**config.mk**
```make
export PLATFORM = ihp-sg13g2
export DESIGN_NAME = l2_tag_ctrl
export DESIGN_NICKNAME = d
export VERILOG_FILES = /design/src/rtl/l2_pkg.sv /design/src/rtl/l2_tag_cmp.sv /design/src/rtl/l2_tag_ctrl.sv
export SDC_FILE = /design/constraint.sdc
export NUM_CORES = 1
export LEC_CHECK = 0
export BUFFER_PORTS_ARGS = -buffer_cell sg13g2_buf_2
export CELL_PAD_IN_SITES_DETAIL_PLACEMENT = 0
export CELL_PAD_IN_SITES_GLOBAL_PLACEMENT = 2
export CORE_MARGIN = 35
export CORE_UTILIZATION = 29
export CTS_CLUSTER_SIZE = 4
export DETAILED_ROUTE_END_ITERATION = 8
export HOLD_SLACK_MARGIN = 0.08
export PLACE_DENSITY_LB_ADDON = 0.1
export RECOVER_POWER = 100
export SYNTH_ARGS = -nofsm -noshare
export SYNTH_HDL_FRONTEND = slang
export SYNTH_SLANG_ARGS = --single-unit
```
**constraint.sdc**
```tcl
create_clock -name clk -period 1.1 [get_ports clk]
set_input_delay 0.11 -clock clk [delete_from_list [all_inputs] [get_ports clk]]
set_output_delay 0.11 -clock clk [all_outputs]
set_load 0.02 [all_outputs]
```
**src/rtl/l2_pkg.sv**
```systemverilog
// l2_pkg: shared types and defaults for the L2 tag lookup/replacement controller.
//   - L2_TAG_BITS / L2_INDEX_WIDTH / L2_OFFSET_BITS : default address field widths
//   - l2_state_e    : controller FSM state encoding
//   - l2_addr_split : splits a byte address into tag / index / offset fields
package l2_pkg;

  localparam int L2_TAG_BITS    = 18;
  localparam int L2_INDEX_WIDTH = 9;
  localparam int L2_OFFSET_BITS = 5;
  localparam int L2_ADDR_W      = L2_TAG_BITS + L2_INDEX_WIDTH + L2_OFFSET_BITS;

  typedef enum logic [3:0] {
    ST_IDLE      = 4'd0,
    ST_LOOKUP    = 4'd1,
    ST_COMPARE   = 4'd2,
    ST_WB_REQ    = 4'd3,
    ST_WB_WAIT   = 4'd4,
    ST_FILL_REQ  = 4'd5,
    ST_FILL_WAIT = 4'd6,
    ST_INSTALL   = 4'd7,
    ST_RESP      = 4'd8
  } l2_state_e;

  typedef struct packed {
    logic [L2_TAG_BITS-1:0]    tag;
    logic [L2_INDEX_WIDTH-1:0] index;
    logic [L2_OFFSET_BITS-1:0] offset;
  } l2_addr_t;

  // Field split for the default geometry.
  function automatic l2_addr_t l2_addr_split(input logic [L2_ADDR_W-1:0] addr);
    l2_addr_t f;
    f.tag    = addr[L2_ADDR_W-1 -: L2_TAG_BITS];
    f.index  = addr[L2_OFFSET_BITS +: L2_INDEX_WIDTH];
    f.offset = addr[L2_OFFSET_BITS-1:0];
    return f;
  endfunction

endpackage

```
**src/rtl/l2_tag_cmp.sv**
```systemverilog
// l2_tag_cmp: combinational hit compare and victim-dirty decode for one
// direct-mapped tag entry.
//   tag_q / tag_valid_r / tag_dirty_r : entry read from the tag array
//   req_tag                           : tag of the request being looked up
//   hit                               : entry valid and tag matches
//   victim_dirty                      : entry holds a valid dirty line that
//                                       must be written back before replacement
module l2_tag_cmp #(
  parameter int TAG_BITS = 18
) (
  input  logic [TAG_BITS-1:0] tag_q,
  input  logic                tag_valid_r,
  input  logic                tag_dirty_r,
  input  logic [TAG_BITS-1:0] req_tag,
  output logic                hit,
  output logic                victim_dirty
);

  assign hit          = tag_valid_r & (tag_q == req_tag);
  // Only consulted on a miss, so a matching tag never reaches write-back.
  assign victim_dirty = tag_valid_r & tag_dirty_r;

endmodule

```
**src/rtl/l2_tag_ctrl.sv**
```systemverilog
// l2_tag_ctrl: L2 lookup/replacement controller driving port A of the tag array.
// Accepts one request at a time, reads the indexed tag, decides hit/miss, and on
// a miss sequences an optional dirty write-back and a line fill through the
// memory request channel before installing the new tag entry.
//
// Ports:
//   clk, rst_n                         clock, async active-low reset
//   req_valid/req_ready/req_addr/req_write   request channel
//   resp_valid/resp_ready/resp_hit     response channel
//   mem_req_valid/mem_req_ready/mem_req_wb/mem_req_addr, mem_done   memory side
//   tag_addr/tag_we/tag_wdata/tag_valid_w/tag_dirty_w   tag array port A write/addr
//   tag_q/tag_valid_r/tag_dirty_r      tag array port A read data (1-cycle latency)
//   dbg_state                          current FSM state
//
// Handshakes: a transfer happens on a rising edge where valid & ready are both
// high; a producer holds valid and its payload stable until that edge, and
// ready never depends combinationally on the matching valid.
module l2_tag_ctrl
  import l2_pkg::*;
#(
  parameter int TAG_BITS    = L2_TAG_BITS,
  parameter int INDEX_WIDTH = L2_INDEX_WIDTH,
  parameter int OFFSET_BITS = L2_OFFSET_BITS,
  parameter int ADDR_W      = TAG_BITS + INDEX_WIDTH + OFFSET_BITS
) (
  input  logic                   clk,
  input  logic                   rst_n,
  input  logic                   req_valid,
  output logic                   req_ready,
  input  logic [ADDR_W-1:0]      req_addr,
  input  logic                   req_write,
  output logic                   resp_valid,
  input  logic                   resp_ready,
  output logic                   resp_hit,
  output logic                   mem_req_valid,
  input  logic                   mem_req_ready,
  output logic                   mem_req_wb,
  output logic [ADDR_W-1:0]      mem_req_addr,
  input  logic                   mem_done,
  output logic [INDEX_WIDTH-1:0] tag_addr,
  output logic                   tag_we,
  output logic [TAG_BITS-1:0]    tag_wdata,
  output logic                   tag_valid_w,
  output logic                   tag_dirty_w,
  input  logic [TAG_BITS-1:0]    tag_q,
  input  logic                   tag_valid_r,
  input  logic                   tag_dirty_r,
  output logic [3:0]             dbg_state
);

  l2_state_e state, state_nxt;

  logic                   ready_en;   // low through reset, high from the first edge after release
  logic [TAG_BITS-1:0]    req_tag_q;
  logic [INDEX_WIDTH-1:0] idx_q;
  logic                   write_q;
  logic [TAG_BITS-1:0]    victim_q;
  logic                   hit_q;

  logic hit;
  logic victim_dirty;

  // Offset bits select a byte within the line and do not affect the tag path.
  logic unused_offset;
  assign unused_offset = ^req_addr[OFFSET_BITS-1:0];

  assign dbg_state = state;

  l2_tag_cmp #(.TAG_BITS(TAG_BITS)) u_cmp (
    .tag_q        (tag_q),
    .tag_valid_r  (tag_valid_r),
    .tag_dirty_r  (tag_dirty_r),
    .req_tag      (req_tag_q),
    .hit          (hit),
    .victim_dirty (victim_dirty)
  );

  // State register
  always_ff @(posedge clk or negedge rst_n) begin
    if (!rst_n) begin
      state <= ST_IDLE;
    end else begin
      state <= state_nxt;
    end
  end

  // Next-state logic
  always_comb begin
    state_nxt = state;
    case (state)
      ST_IDLE:      if (req_valid && req_ready) state_nxt = ST_LOOKUP;
      ST_LOOKUP:    state_nxt = ST_COMPARE;
      ST_COMPARE: begin
        if (hit)               state_nxt = ST_RESP;
        else if (victim_dirty) state_nxt = ST_WB_REQ;
        else                   state_nxt = ST_FILL_REQ;
      end
      ST_WB_REQ:    if (mem_req_ready) state_nxt = ST_WB_WAIT;
      // mem_done only counts once the request has been handed over, so a pulse
      // coincident with the handshake is seen in *_REQ and ignored.
      ST_WB_WAIT:   if (mem_done)      state_nxt = ST_FILL_REQ;
      ST_FILL_REQ:  if (mem_req_ready) state_nxt = ST_FILL_WAIT;
      ST_FILL_WAIT: if (mem_done)      state_nxt = ST_INSTALL;
      ST_INSTALL:   state_nxt = ST_RESP;
      ST_RESP:      if (resp_ready)    state_nxt = ST_IDLE;
      default:      state_nxt = ST_IDLE;
    endcase
  end

  // Datapath registers
  always_ff @(posedge clk or negedge rst_n) begin
    if (!rst_n) begin
      ready_en  <= 1'b0;
      req_tag_q <= '0;
      idx_q     <= '0;
      write_q   <= 1'b0;
      victim_q  <= '0;
      hit_q     <= 1'b0;
    end else begin
      ready_en <= 1'b1;
      if (state == ST_IDLE && req_valid && req_ready) begin
        req_tag_q <= req_addr[ADDR_W-1 -: TAG_BITS];
        idx_q     <= req_addr[OFFSET_BITS +: INDEX_WIDTH];
        write_q   <= req_write;
      end
      if (state == ST_COMPARE) begin
        hit_q    <= hit;
        victim_q <= tag_q;
      end
    end
  end

  // Output decode: state plus latched registers, with the store-hit write
  // qualified by the tag read data that is valid in COMPARE.
  always_comb begin
    req_ready     = 1'b0;
    resp_valid    = 1'b0;
    resp_hit      = 1'b0;
    mem_req_valid = 1'b0;
    mem_req_wb    = 1'b0;
    mem_req_addr  = '0;
    tag_addr      = '0;
    tag_we        = 1'b0;
    tag_wdata     = '0;
    tag_valid_w   = 1'b0;
    tag_dirty_w   = 1'b0;

    if (state != ST_IDLE) tag_addr = idx_q;

    case (state)
      ST_IDLE: req_ready = ready_en;
      ST_COMPARE: begin
        if (hit && write_q) begin
          tag_we      = 1'b1;
          tag_wdata   = req_tag_q;
          tag_valid_w = 1'b1;
          tag_dirty_w = 1'b1;
        end
      end
      ST_WB_REQ: begin
        mem_req_valid = 1'b1;
        mem_req_wb    = 1'b1;
        mem_req_addr  = {victim_q, idx_q, {OFFSET_BITS{1'b0}}};
      end
      ST_FILL_REQ: begin
        mem_req_valid = 1'b1;
        mem_req_addr  = {req_tag_q, idx_q, {OFFSET_BITS{1'b0}}};
      end
      ST_INSTALL: begin
        tag_we      = 1'b1;
        tag_wdata   = req_tag_q;
        tag_valid_w = 1'b1;
        tag_dirty_w = write_q;
      end
      ST_RESP: begin
        resp_valid = 1'b1;
        resp_hit   = hit_q;
      end
      default: ;
    endcase
  end

endmodule
```
* Word level (Yosys, flattened, before mapping)
Index checks and enable logic that the tools add are counted.
Word-level totals: flip-flop bits (word level) 52, latch bits 0, bits in writable memories 0, ROM bits 0, logic and storage cells 53, memories 0
Operators by class: add/sub/neg operators 0, multipliers 0, div/mod/pow operators 0, $lt $le $gt $ge 0, eq/ne operators 15, shifts and indexed selects 0, muxes and demuxes 21, bitwise gates (word level) 2, reduce and logical (&&, ||, !) cells 8
Operator list (count):
- $pmux W32 S2 | 1
- $pmux W18 S2 | 1
- $pmux W4 S9 | 1
- $mux W4 | 7
- $eq A18 B18 Y1 | 1
- $mux W18 | 1
- $eq A4 B3 Y1 const B | 4
- $ne A2 B2 Y1 const B | 6
- $mux W9 | 1
- $eq A4 B2 Y1 const B | 2
- $mux W1 | 6
- $reduce_and A6 Y1 | 1
- $eq A4 B1 Y1 const B | 1
- $eq A4 B4 Y1 const B | 1
- $logic_and A1 B1 Y1 | 4
- $logic_not A4 Y1 | 1
- $pmux W1 S2 | 2
- $reduce_bool A4 Y1 | 1
- $mux W3 | 1
- $and A1 B1 Y1 | 2
- $reduce_or A2 Y1 | 1

* Logic depth before layout (Yosys ltp)
Gate-level depths: netlist of run 1.
depth after elaboration 5, depth in mapped cells 8, mapped depth without buffers 5

* By module
From an unflattened synthesis of run 1, not the netlist that was laid out.
Unflattened totals: cells, all modules 270, area, all modules 5135.9 µm²
By module, submodules not included:
- l2_tag_ctrl | instances 1, cells an instance 245, area an instance 4753.0 µm², sequential area each 2547.4 µm²
- l2_tag_cmp | instances 1, cells an instance 25, area an instance 382.8 µm², sequential area each 0.0 µm²

* Worst setup path before layout of run 1
OpenSTA, ideal clock, no wires.
path type reg2out, from register state[1] (netlist: dbg_state[1]), to output port tag_wdata[10], arrival time 1.161 ns, data required time 0.990 ns, path slack -0.171 ns, cell stages (with the launch flop) 8, path through dfrbpq_1 nor2b_2 nand3_1 or3_1 o21ai_1 buf_4 buf_8 and2_1
On the way: longest elaborated chain between the ends 2
Ends and longest elaborated chain:
- start, declared | RTL line l2_tag_ctrl.sv:51 | l2_state_e state, state_nxt;
- start signal, assigned | RTL line l2_tag_ctrl.sv:83 | state <= state_nxt;
- $eq A4 B3 Y1 or $eq A4 B2 Y1 (tied branches) | RTL line l2_tag_ctrl.sv:150 | case (state)
- $pmux W18 S2 (*) | RTL line l2_tag_ctrl.sv:150
- end, declared | RTL line l2_tag_ctrl.sv:42 | output logic [TAG_BITS-1:0] tag_wdata,
Mark *: on every way between the ends. The rest lies on a longest branch, timed or not.

* Worst setup path after layout of run 1
from register req_tag_q[14], to output port tag_wdata[3]
On the way: longest elaborated chain between the ends 5
Ends and longest elaborated chain:
- start, declared | RTL line l2_tag_ctrl.sv:54 | logic [TAG_BITS-1:0] req_tag_q;
- start signal, assigned | RTL line l2_tag_ctrl.sv:122 | req_tag_q <= req_addr[ADDR_W-1 -: TAG_BITS];
- $eq A18 B18 Y1 | RTL line l2_tag_cmp.sv:19 | assign hit = tag_valid_r & (tag_q == req_tag);
- $and A1 B1 Y1 | RTL line l2_tag_cmp.sv:19
- $logic_and A1 B1 Y1 | RTL line l2_tag_ctrl.sv:153 | if (hit && write_q) begin
- $mux W18 | RTL line l2_tag_ctrl.sv:153
- $pmux W18 S2 | RTL line l2_tag_ctrl.sv:150
Every way passes these cells.

==> results of run 1 <==
==> state kept, by name, summed over array words and instances (netlist names) <==
name       flops
idx_q          9
req_tag_q     18
victim_q      18
dbg_state      4
hit_q          1
write_q        1
ready_en       1
==> per-layer routing <==
layer | GRT usage | wire length (um)
Metal5 | 0 | 12
Metal4 | 0 | 55
Metal3 | 0.0952 | 8130
Metal2 | 0.118 | 8460
==> path summary, 6_finish.rpt <==
| kind | endpoint | slack, ns | start |
|---|---|---|---|
| max | tag_wdata[3] | -0.42 | req_tag_q[14] |
| min | victim_q[3] | 0.13 | tag_q[3] |
| max reg2reg | dbg_state[3] | -0.13 | req_tag_q[2] |
| min reg2reg | hit_q | 0.29 | hit_q |
| max in group asynchronous | victim_q[17] | 0.33 | rst_n |
| min in group asynchronous | req_tag_q[6] | 0.21 | rst_n |
==> worst reg2reg max path, stage by stage (launching register included) <==
cell and delay (ns):
sg13g2_dfrbpq_1 0.19, sg13g2_xor2_1 0.11, sg13g2_nor4_2 0.17, sg13g2_nand3_1 0.14, sg13g2_buf_1 0.10, sg13g2_buf_2 0.08, sg13g2_or2_1 0.11, sg13g2_buf_2 0.09
sg13g2_o21ai_1 0.10
==> report_power, final <==
group	total (mW)	switching (mW)	internal (mW)
Clock	0.735	0.421	0.313
Sequential	4.16	0.337	3.83
Combinational	5.59	2.30	3.28
==> area by class of cell <==
cell class | instances | area, sq um
clock buffer | 9 | 131
tie | 6 | 43.5
inverter | 24 | 140
clock inverter | 4 | 21.8
fill | 962 | 8260
sequential | 52 | 2560
timing repair buffer | 262 | 3720
multi-input combinational | 179 | 2340
==> layout by cell type (no fill, tap or decap), types with 15 or more instances in the layout <==
master	count
sg13g2_a22oi_1	18
sg13g2_and2_1	23
sg13g2_buf_1	73
sg13g2_buf_2	79
sg13g2_buf_4	15
sg13g2_buf_8	67
sg13g2_dfrbpq_1	44
sg13g2_dlygate4sd3_1	30
sg13g2_inv_1	25
sg13g2_mux2_1	48
==> synth_stat cells <==
master           instances
sg13g2_xor2_1           12
sg13g2_buf_2             5
sg13g2_a221oi_1          1
sg13g2_nand4_1           2
sg13g2_or2_1             3
sg13g2_a21o_1            1
sg13g2_a22oi_1          18
sg13g2_inv_2             1
sg13g2_nor3_1            4
sg13g2_a21oi_1           5
sg13g2_nor2b_1          13
sg13g2_nor4_1            4
sg13g2_tiehi             1
sg13g2_nand2_1           5
sg13g2_buf_8             4
sg13g2_xnor2_1           7
sg13g2_nor3_2            1
sg13g2_and3_1            2
sg13g2_nand2b_1          1
sg13g2_and2_1           34
sg13g2_dfrbpq_1         52
sg13g2_nor2_1            2
sg13g2_mux2_1           48
sg13g2_buf_4             2
sg13g2_tielo             1
sg13g2_or3_1             1
sg13g2_o21ai_1           6
sg13g2_nand3_1           4
sg13g2_buf_1            11
sg13g2_nor2b_2           1
sg13g2_inv_1            23
sg13g2_nor4_2            4
==> cells by family after synthesis <==
kind of cell           synth area share
AND/OR/NAND/NOR                   0.154
flip-flops                        0.488
multiplexers                      0.167
buffers and inverters            0.0730
AO/OA/AOI/OAI                    0.0618
XOR/XNOR                         0.0529
other                           0.00278
==> per-stage QoR <==
stage	cell area (sq um)	power, mW
global route	8960	11.1
detailed placement	7010	8.33
floorplan	5350	6.62
CTS	8680	10.2
global placement	7010	8.30
finish	8960	10.5
==> repair_timing <==
action | in CTS | in global routing
hold buffers | 30 | 0
cloned | 0 | 0
setup buffers | 13 | 8
hold endpoints to repair | 30 | 0
resized for setup | 95 | 32
endpoints found under the setup margin | 94 | 95
pin swaps | 49 | 13
==> results.md, run 1 <==
Final layout:
- The final core utilization is 0.520.
- In the final layout, the share of cells above drive strength 1 is 0.375.
- In the final design database the tool counted 593 nets.
- The area added between synthesis and finish is 71.6%.
- 0 antenna diodes ended up in the layout.
- The number of standard cells in the layout, taps in and fillers out is 536.

Clock network:
- The number of levels in the clock H-tree is 3.
- The TritonCTS clock tree is done.
- The number of clock buffers added by TritonCTS is 9.
- The post-CTS clock slew at the launch and capture registers of the worst setup and hold paths is 0.05 ns.
- The deepest clock path buffer count is 2.
- The root buffer cell is sg13g2_buf_4.
- The clock sink total is 52.
- The clock insertion delay at the later pin of the skew report is 0.23 ns.

Outcome:
- The final reports fail on negative setup slack.
- The run finished, with violations left.

Logic synthesis:
- The mapped netlist covers 0.00522 sq mm.
- The mean instance size in the synthesized netlist is 18.7 sq um.
- The largest total area in the synthesized netlist belongs to sg13g2_dfrbpq_1.
- Synthesis inferred 52 register bits.
- The distinct cell type count after synthesis is 32.
- The total of warnings raised by yosys is 1.
- The fraction of the yosys area taken by sequential cells is 0.488.
- Ranked by total cell area, the synthesized netlist is headed by sg13g2_dfrbpq_1, sg13g2_mux2_1, sg13g2_and2_1.
- The share of the synthesized area in the top cell type is 0.488.
- The number of cells produced by synthesis is 279.

Timing:
- Setup repair after global routing could not meet its margin everywhere.
- In the post-route analysis, the smallest setup slack over all paths is -0.417 ns.
- After layout, the minimum clock period comes to 1.52 ns.
- The worst pin sits at a relative slew slack of 0.908.
- The ratio of final minimum period to clock period is 1.38.
- The number of max-fanout violations in the final report is 0.
- For this run, the top clock speed supported by timing is 659 MHz.
- The final setup violation count is 95.
- The setup skew after layout is 0.00543 ns.
- At the pin with the least slew margin, the transition time is 0.231 ns.
- Hold is met by 0.133 ns.
- The final-report hold violation count was 0.
- The count of pins over their slew limit is 0.
- Summed over all failing endpoints, the final setup total negative slack is -16.81 ns.

Routing:
- The detail route stage leaves a number of antenna-violating nets equal to 0.
- After detailed routing, the average wire length per cell comes to 31.1 um.
- The first detailed-routing pass ran for 4 iterations.
- The detail-routed via count per cell is 5.07.
- After detailed routing, the number of remaining DRC violations is 0.
- The number of DRC markers after the initial detailed-route iteration is 93.
- The routed design has 16700 um of wire.
- Detailed routing inserted a total of 2715 vias.

Job:
- The number of maximum-capacitance constraint violations is 0.

Die:
- In this run the count of I/O pins placed on the die edge is 130.
- The die is 204 um wide.
- The total number of placement rows is 34.
- The die covers 0.0417 sq mm.
- The initial cell density of the core is 0.303.
- The region available for standard cell placement spans 0.0172 sq mm.
- The floorplan die height is 204 um.
- The design received a total of 0 well taps at floorplan.

Placement:
- The estimated wirelength of the detail-placed design is 13600 um.
- At the end of routability-driven placement, the weighted congestion stood at 0.526.
- The number of cells after detailed placement is 475.
- Timing analysis after detailed placement gives a worst setup slack of -0.255 ns.
- The number of port buffers is 119.

Global routing:
- For this run, the total global-route usage over all layers was measured as 0.0529.
- The via count of the first global-routing pass is 3129.
- The largest net degree at the start of global routing is 9.
- The number of antenna violations at the first check in global routing is 0.
- The global-route wire length before repair is 24100 um.
- Summed over all layers, the global routing overflow is 0.

Pwr:
- In this run the power density over the cells is 1170 mW/mm^2.
- The maximum resistive drop on vdd is 9310 uV.
- Summed over all cells, the static leakage comes to 618 nW.

Setup path:
- The path type of the worst setup path is reg -> out.
- The kind of cell with the highest combined delay along the critical path is simple AND/OR/NAND/NOR gates.
- The length in cells of the worst reg-to-reg path is 8.
- The largest fanout of any net on the critical path is 6.
- The type of element capturing the critical path is a primary output.
- The cell depth of the worst setup path is 7.
- STA classifies the critical path startpoint as a flip-flop.
- The number of buffer and inverter instances along the worst setup path is 2.
- The delay contributed by the slowest stage of the critical path is 0.20 ns.
- The critical path's slowest cell is sg13g2_dfrbpq_2.
- The worst endpoint required time is 0.99 ns.
- At the worst endpoint, the arrival time is 1.41 ns.
- Traced cell by cell, the critical path runs through xnor2_1 -> nand4_1 -> or3_1 -> o21ai_1 -> buf_4 -> and2_1 -> buf_8.

Min path:
- Along the worst hold path, the cell count comes to 3.
- The type of the most critical hold path is in -> reg.
Power figures use the tool's default switching activity.
==> inputs of run 2 (changes only) <==
--- a/config.mk
+++ b/config.mk
@@ -9,7 +9,7 @@
 export CELL_PAD_IN_SITES_DETAIL_PLACEMENT = 0
 export CELL_PAD_IN_SITES_GLOBAL_PLACEMENT = 2
 export CORE_MARGIN = 35
-export CORE_UTILIZATION = 29
+export CORE_UTILIZATION = 34
 export CTS_CLUSTER_SIZE = 4
 export DETAILED_ROUTE_END_ITERATION = 8
 export HOLD_SLACK_MARGIN = 0.08
==> constraint.sdc (replaced) <==
create_clock -name clk -period 1.8 [get_ports clk]
set_input_delay 0.18 -clock clk [delete_from_list [all_inputs] [get_ports clk]]
set_output_delay 0.18 -clock clk [all_outputs]
set_load 0.02 [all_outputs]
==> run 2 against run 1 <==
- the run now ends clean
- die area down 9.8%
- non-clock buffer count down 109
- clock skew up 0.0014 ns
- worst hold slack worse by 0.0051 ns
- register-to-register slack better by 0.33 ns
- setup slack better by 0.57 ns
- combinational power down 64%
- final area down 28%
- count of clock-buffer cells in the layout unchanged
- global-route usage down 0.13 points
- sequential cell count unchanged
- critical path type unchanged
- highest routed layer is now Metal3
==> results.md, run 2 (same netlist as run 1, synthesis figures left out) <==
Setup path:
- On the critical path, the stage with the largest delay is an instance of sg13g2_dfrbpq_1.
- In this run the worst setup path begins at req_tag_q[3].
- The worst endpoint required time is 1.62 ns.
- The launch point of the worst reg-to-reg path is dbg_state[3].
- The terminus of the critical flop-to-flop path is req_tag_q[6].
- The critical path is of the reg -> out type.
- At the worst endpoint, the arrival time is 1.46 ns.
- The number of buffer and inverter instances along the worst setup path is 2.
- The type of element capturing the critical path is a primary output.
- The cell with the most instances on the worst path is sg13g2_buf_2.
- Traced cell by cell, the critical path runs through xnor2_1 -> nand4_1 -> or3_1 -> o21ai_1 -> buf_2 -> and2_1 -> buf_2.
- The type of element launching the critical path is a flip-flop.
- The flop-to-flop setup slack is 0.20 ns.
- The number of cells on the worst reg-to-reg path is 4.
- The delay contributed by the slowest stage of the critical path is 0.23 ns.
- The cell family contributing the most delay on the critical path is simple AND/OR/NAND/NOR gates.
- The largest fanout of any net on the critical path is 7.

Clock network:
- The clock sink total is 52.
- At the later pin of the worst-skew pair, clock insertion delay measures 0.24 ns.
- In this run the clock root is driven by a sg13g2_buf_4.
- The post-CTS clock slew at the launch and capture registers of the worst setup and hold paths is 0.05 ns.
- The number of buffers added to fix hold violations after cts is 0.
- The H-tree generated during clock tree synthesis spans 3 levels.
- TritonCTS built the clock tree.
- The CTS buffer count is 9.
- The deepest clock path buffer count is 2.

Final layout:
- The net count of the finished layout is 484.
- Leaving out fill and tap cells, the most frequent cells in the layout are sg13g2_buf_2, sg13g2_dfrbpq_1, sg13g2_mux2_1.
- The largest registers in the layout are req_tag_q (18), victim_q (18), idx_q (9).
- The area growth from synthesis to layout is 23.6%.
- The count of inserted antenna diode cells is 0.
- The commonest non-fill, non-tap cell in the layout is sg13g2_buf_2.
- After filler insertion, the fill cell instance count of the layout stands at 978.
- The fraction of final layout cells sized beyond drive strength 1 is 0.295.
- The number of standard cells in the layout, taps in and fillers out is 427.

Die:
- From bottom edge to top edge, the die measures 194 um.
- The die outline area is 0.0376 sq mm.
- Pin placement for this block handled 130 I/O pins.
- The horizontal die dimension is 194 um.
- The initial cell density of the core is 0.348.
- The total number of placement rows is 32.
- For this floorplan the total number of well-tap instances is 0.
- The region available for standard cell placement spans 0.0150 sq mm.

Min path:
- The type of the most critical hold path is in -> reg.
- The number of stages on the worst hold path is 2.
- The worst hold path begins at req_addr[23].
- For hold timing, the worst endpoint is req_tag_q[9].

Timing:
- The headroom to the max-slew limit is 0.837.
- Summed over all failing endpoints, the final setup total negative slack is 0 ns.
- Derived from the worst setup path, the maximum achievable clock frequency is 609 MHz.
- The final-report hold violation count was 0.
- The ratio of final minimum period to clock period is 0.913.
- Across all hold checks on the routed design, the worst slack comes to 0.128 ns.
- After layout, the minimum clock period comes to 1.64 ns.
- The number of max-fanout violations in the final report is 0.
- At the pin with the least slew margin, the transition time is 0.408 ns.
- The worst path meets setup with 0.157 ns of slack.
- Setup repair after global routing left no endpoint under its margin.
- The count of pins over their slew limit is 0.
- Between clock sinks in the finished design, the worst skew comes to 0.00682 ns.
- The final setup violation count is 0.

Routing:
- The length of the first detailed-routing pass in iterations is 4.
- The total vias in the final route is 2302.
- The number of nets still failing antenna checks after routing is 0.
- The number of DRC markers after the initial detailed-route iteration is 77.
- The residual DRC count is 0.
- Dividing the detail-routed wire length by the instance count gives 34.2 um.
- The total wire length is 14600 um.
- The detail-routed via count per cell is 5.39.

Placement:
- The number of cells after detailed placement is 411.
- The minimum setup slack after placement is 0.218 ns.
- The placer's final routability congestion estimate is 0.548.
- The estimated wirelength of the detail-placed design is 12500 um.
- The number of port buffers is 119.

Global routing:
- The via count of the first global-routing pass is 2628.
- The remaining global-route overflow is 0.
- The global-route wire length before repair is 20300 um.
- Entering global routing, the biggest net connects 9 pins.
- The all-layer global routing usage is 0.0517.
- The number of antenna violations at the first check in global routing is 0.

Pwr:
- The power per cell area is 786 mW/mm^2.
- The power after layout is 5.07 mW.
- The static leakage is 558 nW.
- The maximum resistive drop on vdd is 7540 uV.

Job:
- The number of maximum-capacitance constraint violations is 0.

Outcome:
- The flow ran to the end, and the final reports show no timing, DRC or antenna violations.
-- run 2: area by class of cell --
class / instances / area [sq um] / area share
multi-input cells: 179 / 2260 / 0.351
flip-flops and latches: 52 / 2550 / 0.396
tie cells: 6 / 43.5 / 0.00675
repair buffers: 153 / 1310 / 0.202
inverters: 24 / 132 / 0.0205
clock inverters: 4 / 21.8 / 0.00337
clock buffers: 9 / 131 / 0.0202
-- run 2: worst max path at each step --
stage / end / slack [ns] / cells past startpoint
floorplan: tag_wdata[10] / 0.46 / 7
global placement: tag_wdata[3] / 0.22 / 8
detailed placement: tag_wdata[3] / 0.22 / 8
CTS: tag_wdata[4] / 0.05 / 7
global route: tag_wdata[3] / 0.001 / 7
finish: tag_wdata[13] / 0.16 / 7
-- run 2: what timing repair did --
item                                    in CTS  in global routing
resized for setup                            0                 11
endpoints found under the setup margin      17                 39
setup buffers                                2                  1
pin swaps                                    2                  3
-- run 2: metal layers --
metal | up-vias | routed length (um) | global-route usage
Metal3 | 0 | 7100 | 0.0899
Metal2 | 1036 | 7490 | 0.120
Metal4 | 0 | 0 | 0
Metal5 | - | 0 | 0
Metal1 | 1266 | - | -
-- run 2: through the flow --
stage	area [sq um]	util
floorplan	5250	-
global placement	6310	0.422
detailed placement	6310	0.422
CTS	6480	0.433
global route	6450	0.431
finish	6450	0.431
-- run 2: power breakdown --
group          switching (mW)  internal, mW
Clock                   0.259         0.191
Combinational            1.05         0.961
Sequential              0.284          2.33
==> inputs of run 3 (changes only) <==
--- a/config.mk
+++ b/config.mk
@@ -9,7 +9,7 @@
 export CELL_PAD_IN_SITES_DETAIL_PLACEMENT = 0
 export CELL_PAD_IN_SITES_GLOBAL_PLACEMENT = 2
 export CORE_MARGIN = 35
-export CORE_UTILIZATION = 34
+export CORE_UTILIZATION = 29
 export CTS_CLUSTER_SIZE = 4
 export DETAILED_ROUTE_END_ITERATION = 8
 export HOLD_SLACK_MARGIN = 0.08
==> constraint.sdc (replaced) <==
create_clock -name clk -period 1.45 [get_ports clk]
set_input_delay 0.145 -clock clk [delete_from_list [all_inputs] [get_ports clk]]
set_output_delay 0.145 -clock clk [all_outputs]
set_load 0.02 [all_outputs]
==> run 3 against run 2 <==
- the flow now finishes with violations (negative setup slack)
- critical path depth up 2
- routed wire length up 8.0%
- utilization up 1.2 points
- non-clock buffer count up 57
- combinational power up 53%
- first-iteration DRC count down 5.2%
- final area up 18%
- register-to-register slack worse by 0.19 ns
- clock skew up 0.0045 ns
==> results.md, run 3 (same netlist as run 1, synthesis figures left out) <==
Clock network:
- Counting the buffers created by CTS gives 9.
- The number of levels in the clock H-tree is 3.
- For the worst-skew pair, the clock arrives at the later sink with an insertion delay of 0.24 ns.
- The tree is rooted in a sg13g2_buf_4.
- After clock tree synthesis, the clock-pin slew on the worst setup and hold paths is 0.06 ns.
- The TritonCTS clock tree is done.
- The deepest clock path buffer count is 2.
- The clock sink total is 52.

Setup path:
- The launch point of the worst reg-to-reg path is dbg_state[0].
- The critical path runs through a total of 9 cells.
- STA classifies the critical path startpoint as a flip-flop.
- The slowest stage of the critical path belongs to the cell sg13g2_dfrbpq_2.
- The delay contributed by the slowest stage of the critical path is 0.20 ns.
- The type of element capturing the critical path is a primary output.
- The setup check on the worst reg-to-reg path leaves a slack of 0.01 ns.
- The endpoint identified for the worst register-to-register timing path is idx_q[8].
- Broken down by cell family, the worst path's largest delay share belongs to buffers and inverters.
- In this run the worst path has a maximum fanout of 8.
- The critical path startpoint is req_tag_q[1].
- The worst endpoint required time is 1.31 ns.
- The number of buffers and inverters on the critical path is 4.
- Traced cell by cell, the critical path runs through xnor2_1 -> nand4_1 -> buf_2 -> or3_1 -> o21ai_1 -> buf_2 -> buf_8 -> and2_1 -> buf_8.
- The endpoint arrival time on the critical path is 1.54 ns.
- The worst register-to-register path has a depth of 6.
- The path type of the worst setup path is reg -> out.

Routing:
- Detailed routing placed a total of 46 um of wire on Metal4.
- The residual DRC count is 0.
- The final route contains 2533 vias.
- The detailed router finished its first iteration with 73 violations.
- The uppermost metal layer occupied by signal nets is Metal4.
- The length of the first detailed-routing pass in iterations is 4.
- The detailed-routing wirelength on Metal2 is 7810 um.
- The sum of Metal3 wire segment lengths after detailed routing is 7910 um.
- The per-cell routed wire length is 32.6 um.
- Once detail routing completed, the nets flagged for antenna violations numbered 0.
- The detail-routed via count per cell is 5.23.
- The total wire length is 15800 um.

Pwr:
- The static leakage is 657 nW.
- The worst-case IR drop observed on VDD is 14500 uV.
- In this run the power density over the cells is 902 mW/mm^2.

Placement:
- Timing analysis after detailed placement gives a worst setup slack of -0.0585 ns.
- The count of buffers added on input and output ports is 119.
- Detailed placement ended at an HPWL of 13100 um.
- The congestion estimate from routability-driven global placement came to 0.554.
- The number of cells after detailed placement is 428.

Die:
- The die covers 0.0417 sq mm.
- The horizontal die dimension is 204 um.
- The initial utilization of the core area, before any placement, comes to 0.303.
- The total number of placement rows is 34.
- The floorplan die height is 204 um.
- The tapcell count is 0.
- The number of ports placed on the die boundary is 130.
- The region available for standard cell placement spans 0.0172 sq mm.

Final layout:
- The commonest non-fill, non-tap cell in the layout is sg13g2_buf_2.
- The area added between synthesis and finish is 46.0%.
- The finished layout holds 484 standard cells, fillers aside.
- After the last flow step, the layout net total stands at 541.
- The largest registers in the layout are req_tag_q (18), victim_q (18), idx_q (9).
- The layout has 1058 filler cells.
- For this run, the share of the core covered by cells in the final layout is 0.443.
- Leaving out fill and tap cells, the most frequent cells in the layout are sg13g2_buf_2, sg13g2_mux2_1, sg13g2_dfrbpq_1.
- The count of inserted antenna diode cells is 0.
- Of the cells placed in the final design, the portion with a size suffix greater than 1 is 0.333.

Global routing:
- The remaining global-route overflow is 0.
- The largest net degree at the start of global routing is 9.
- The number of antenna violations at the first check in global routing is 0.
- The via count of the first global-routing pass came to 2776.
- The global-route wire length before repair is 21900 um.
- For this run, the total global-route usage over all layers was measured as 0.0491.

Timing:
- On the final layout, the worst clock skew is 0.0113 ns.
- In the post-route analysis, the smallest setup slack over all paths is -0.236 ns.
- The count of pins over their slew limit came to 0.
- The final setup violation count is 38.
- The slew at the pin closest to its max-slew limit is 0.250 ns.
- Measured against its own limit, the worst slew margin works out to 0.900.
- The clock period minus final worst setup slack is 1.69 ns.
- The ratio of final minimum period to clock period is 1.16.
- The maximum clock rate is 593 MHz.
- Setup repair after global routing could not meet its margin everywhere.
- The number of max-fanout violations in the final report was 0.
- The final-report hold violation count came to 0.

Min path:
- The number of stages on the worst hold path is 2.
- The startpoint of the lowest-slack hold path is req_addr[17].
- The path with the worst hold slack has its endpoint at req_tag_q[3].
- The type of the most critical hold path is in -> reg.

Outcome:
- The final reports fail on negative setup slack.
- The flow ran to the end, but the final reports show violations.

Job:
- The number of maximum-capacitance constraint violations is 0.
==> run 3: cell count changes in the layout (fill, tap and decap cells not counted), sizes merged <==
| cell | change |
|---|---|
| dlygate4sd3 | +32 |
| buf | +25 |
==> run 3: power breakdown <==
| group | internal, mW | total [mW] | switching, mW |
|---|---|---|---|
| registers | 2.90 | 3.23 | 0.324 |
| logic | 1.64 | 3.07 | 1.43 |
| clock network | 0.238 | 0.577 | 0.338 |
==> run 3: repair_timing <==
item	CTS	global route
setup endpoints to repair	47	54
pin swaps	14	8
setup buffers	9	8
hold buffers	4	28
endpoints found under the hold margin	4	28
resized for setup	24	33
==> run 3: worst max-delay path by stage <==
stage,end
2_1_floorplan,tag_wdata[10]
3_3_place_gp,tag_wdata[3]
3_5_place_dp,tag_wdata[3]
4_1_cts,tag_wdata[17]
5_1_grt,tag_wdata[5]
6_report,tag_wdata[17]
==> run 3: final cells by class <==
| cell class | instances | area [sq um] | area share |
|---|---|---|---|
| Clock buffer | 9 | 131 | 0.0171 |
| Clock inverter | 4 | 21.8 | 0.00286 |
| Sequential cell | 52 | 2560 | 0.336 |
| Tie cell | 6 | 43.5 | 0.00571 |
| Timing Repair Buffer | 210 | 2450 | 0.322 |
| Inverter | 24 | 132 | 0.0174 |
| Multi-Input combinational cell | 179 | 2280 | 0.299 |
==> run 3: worst reg2reg max path: stages, from the launching register on <==
cell,delay (ns)
sg13g2_dfrbpq_1,0.22
sg13g2_buf_1,0.16
sg13g2_nor4_1,0.25
sg13g2_and3_1,0.18
sg13g2_buf_1,0.21
sg13g2_buf_8,0.15
sg13g2_mux2_1,0.16
==> run 3: metal layers <==
metal,vias up,GRT usage
Metal1,1382,-
Metal2,1145,0.107
Metal3,6,0.0902
Metal4,0,0
Metal5,-,0
==> run 3: metrics by stage <==
stage | hold WS (ns) | cell area, sq um | power, mW | TNS (ns)
2_1_floorplan | 0.242 | 5250 | 4.93 | 0
3_3_place_gp | 0.278 | 6550 | 6.05 | -0.922
6_report | 0.101 | 7620 | 6.88 | -4.48
3_5_place_dp | 0.279 | 6550 | 6.06 | -0.641
5_1_grt | 0.0809 | 7620 | 7.32 | -13.13
4_1_cts | 0.0802 | 6970 | 6.78 | -5.49
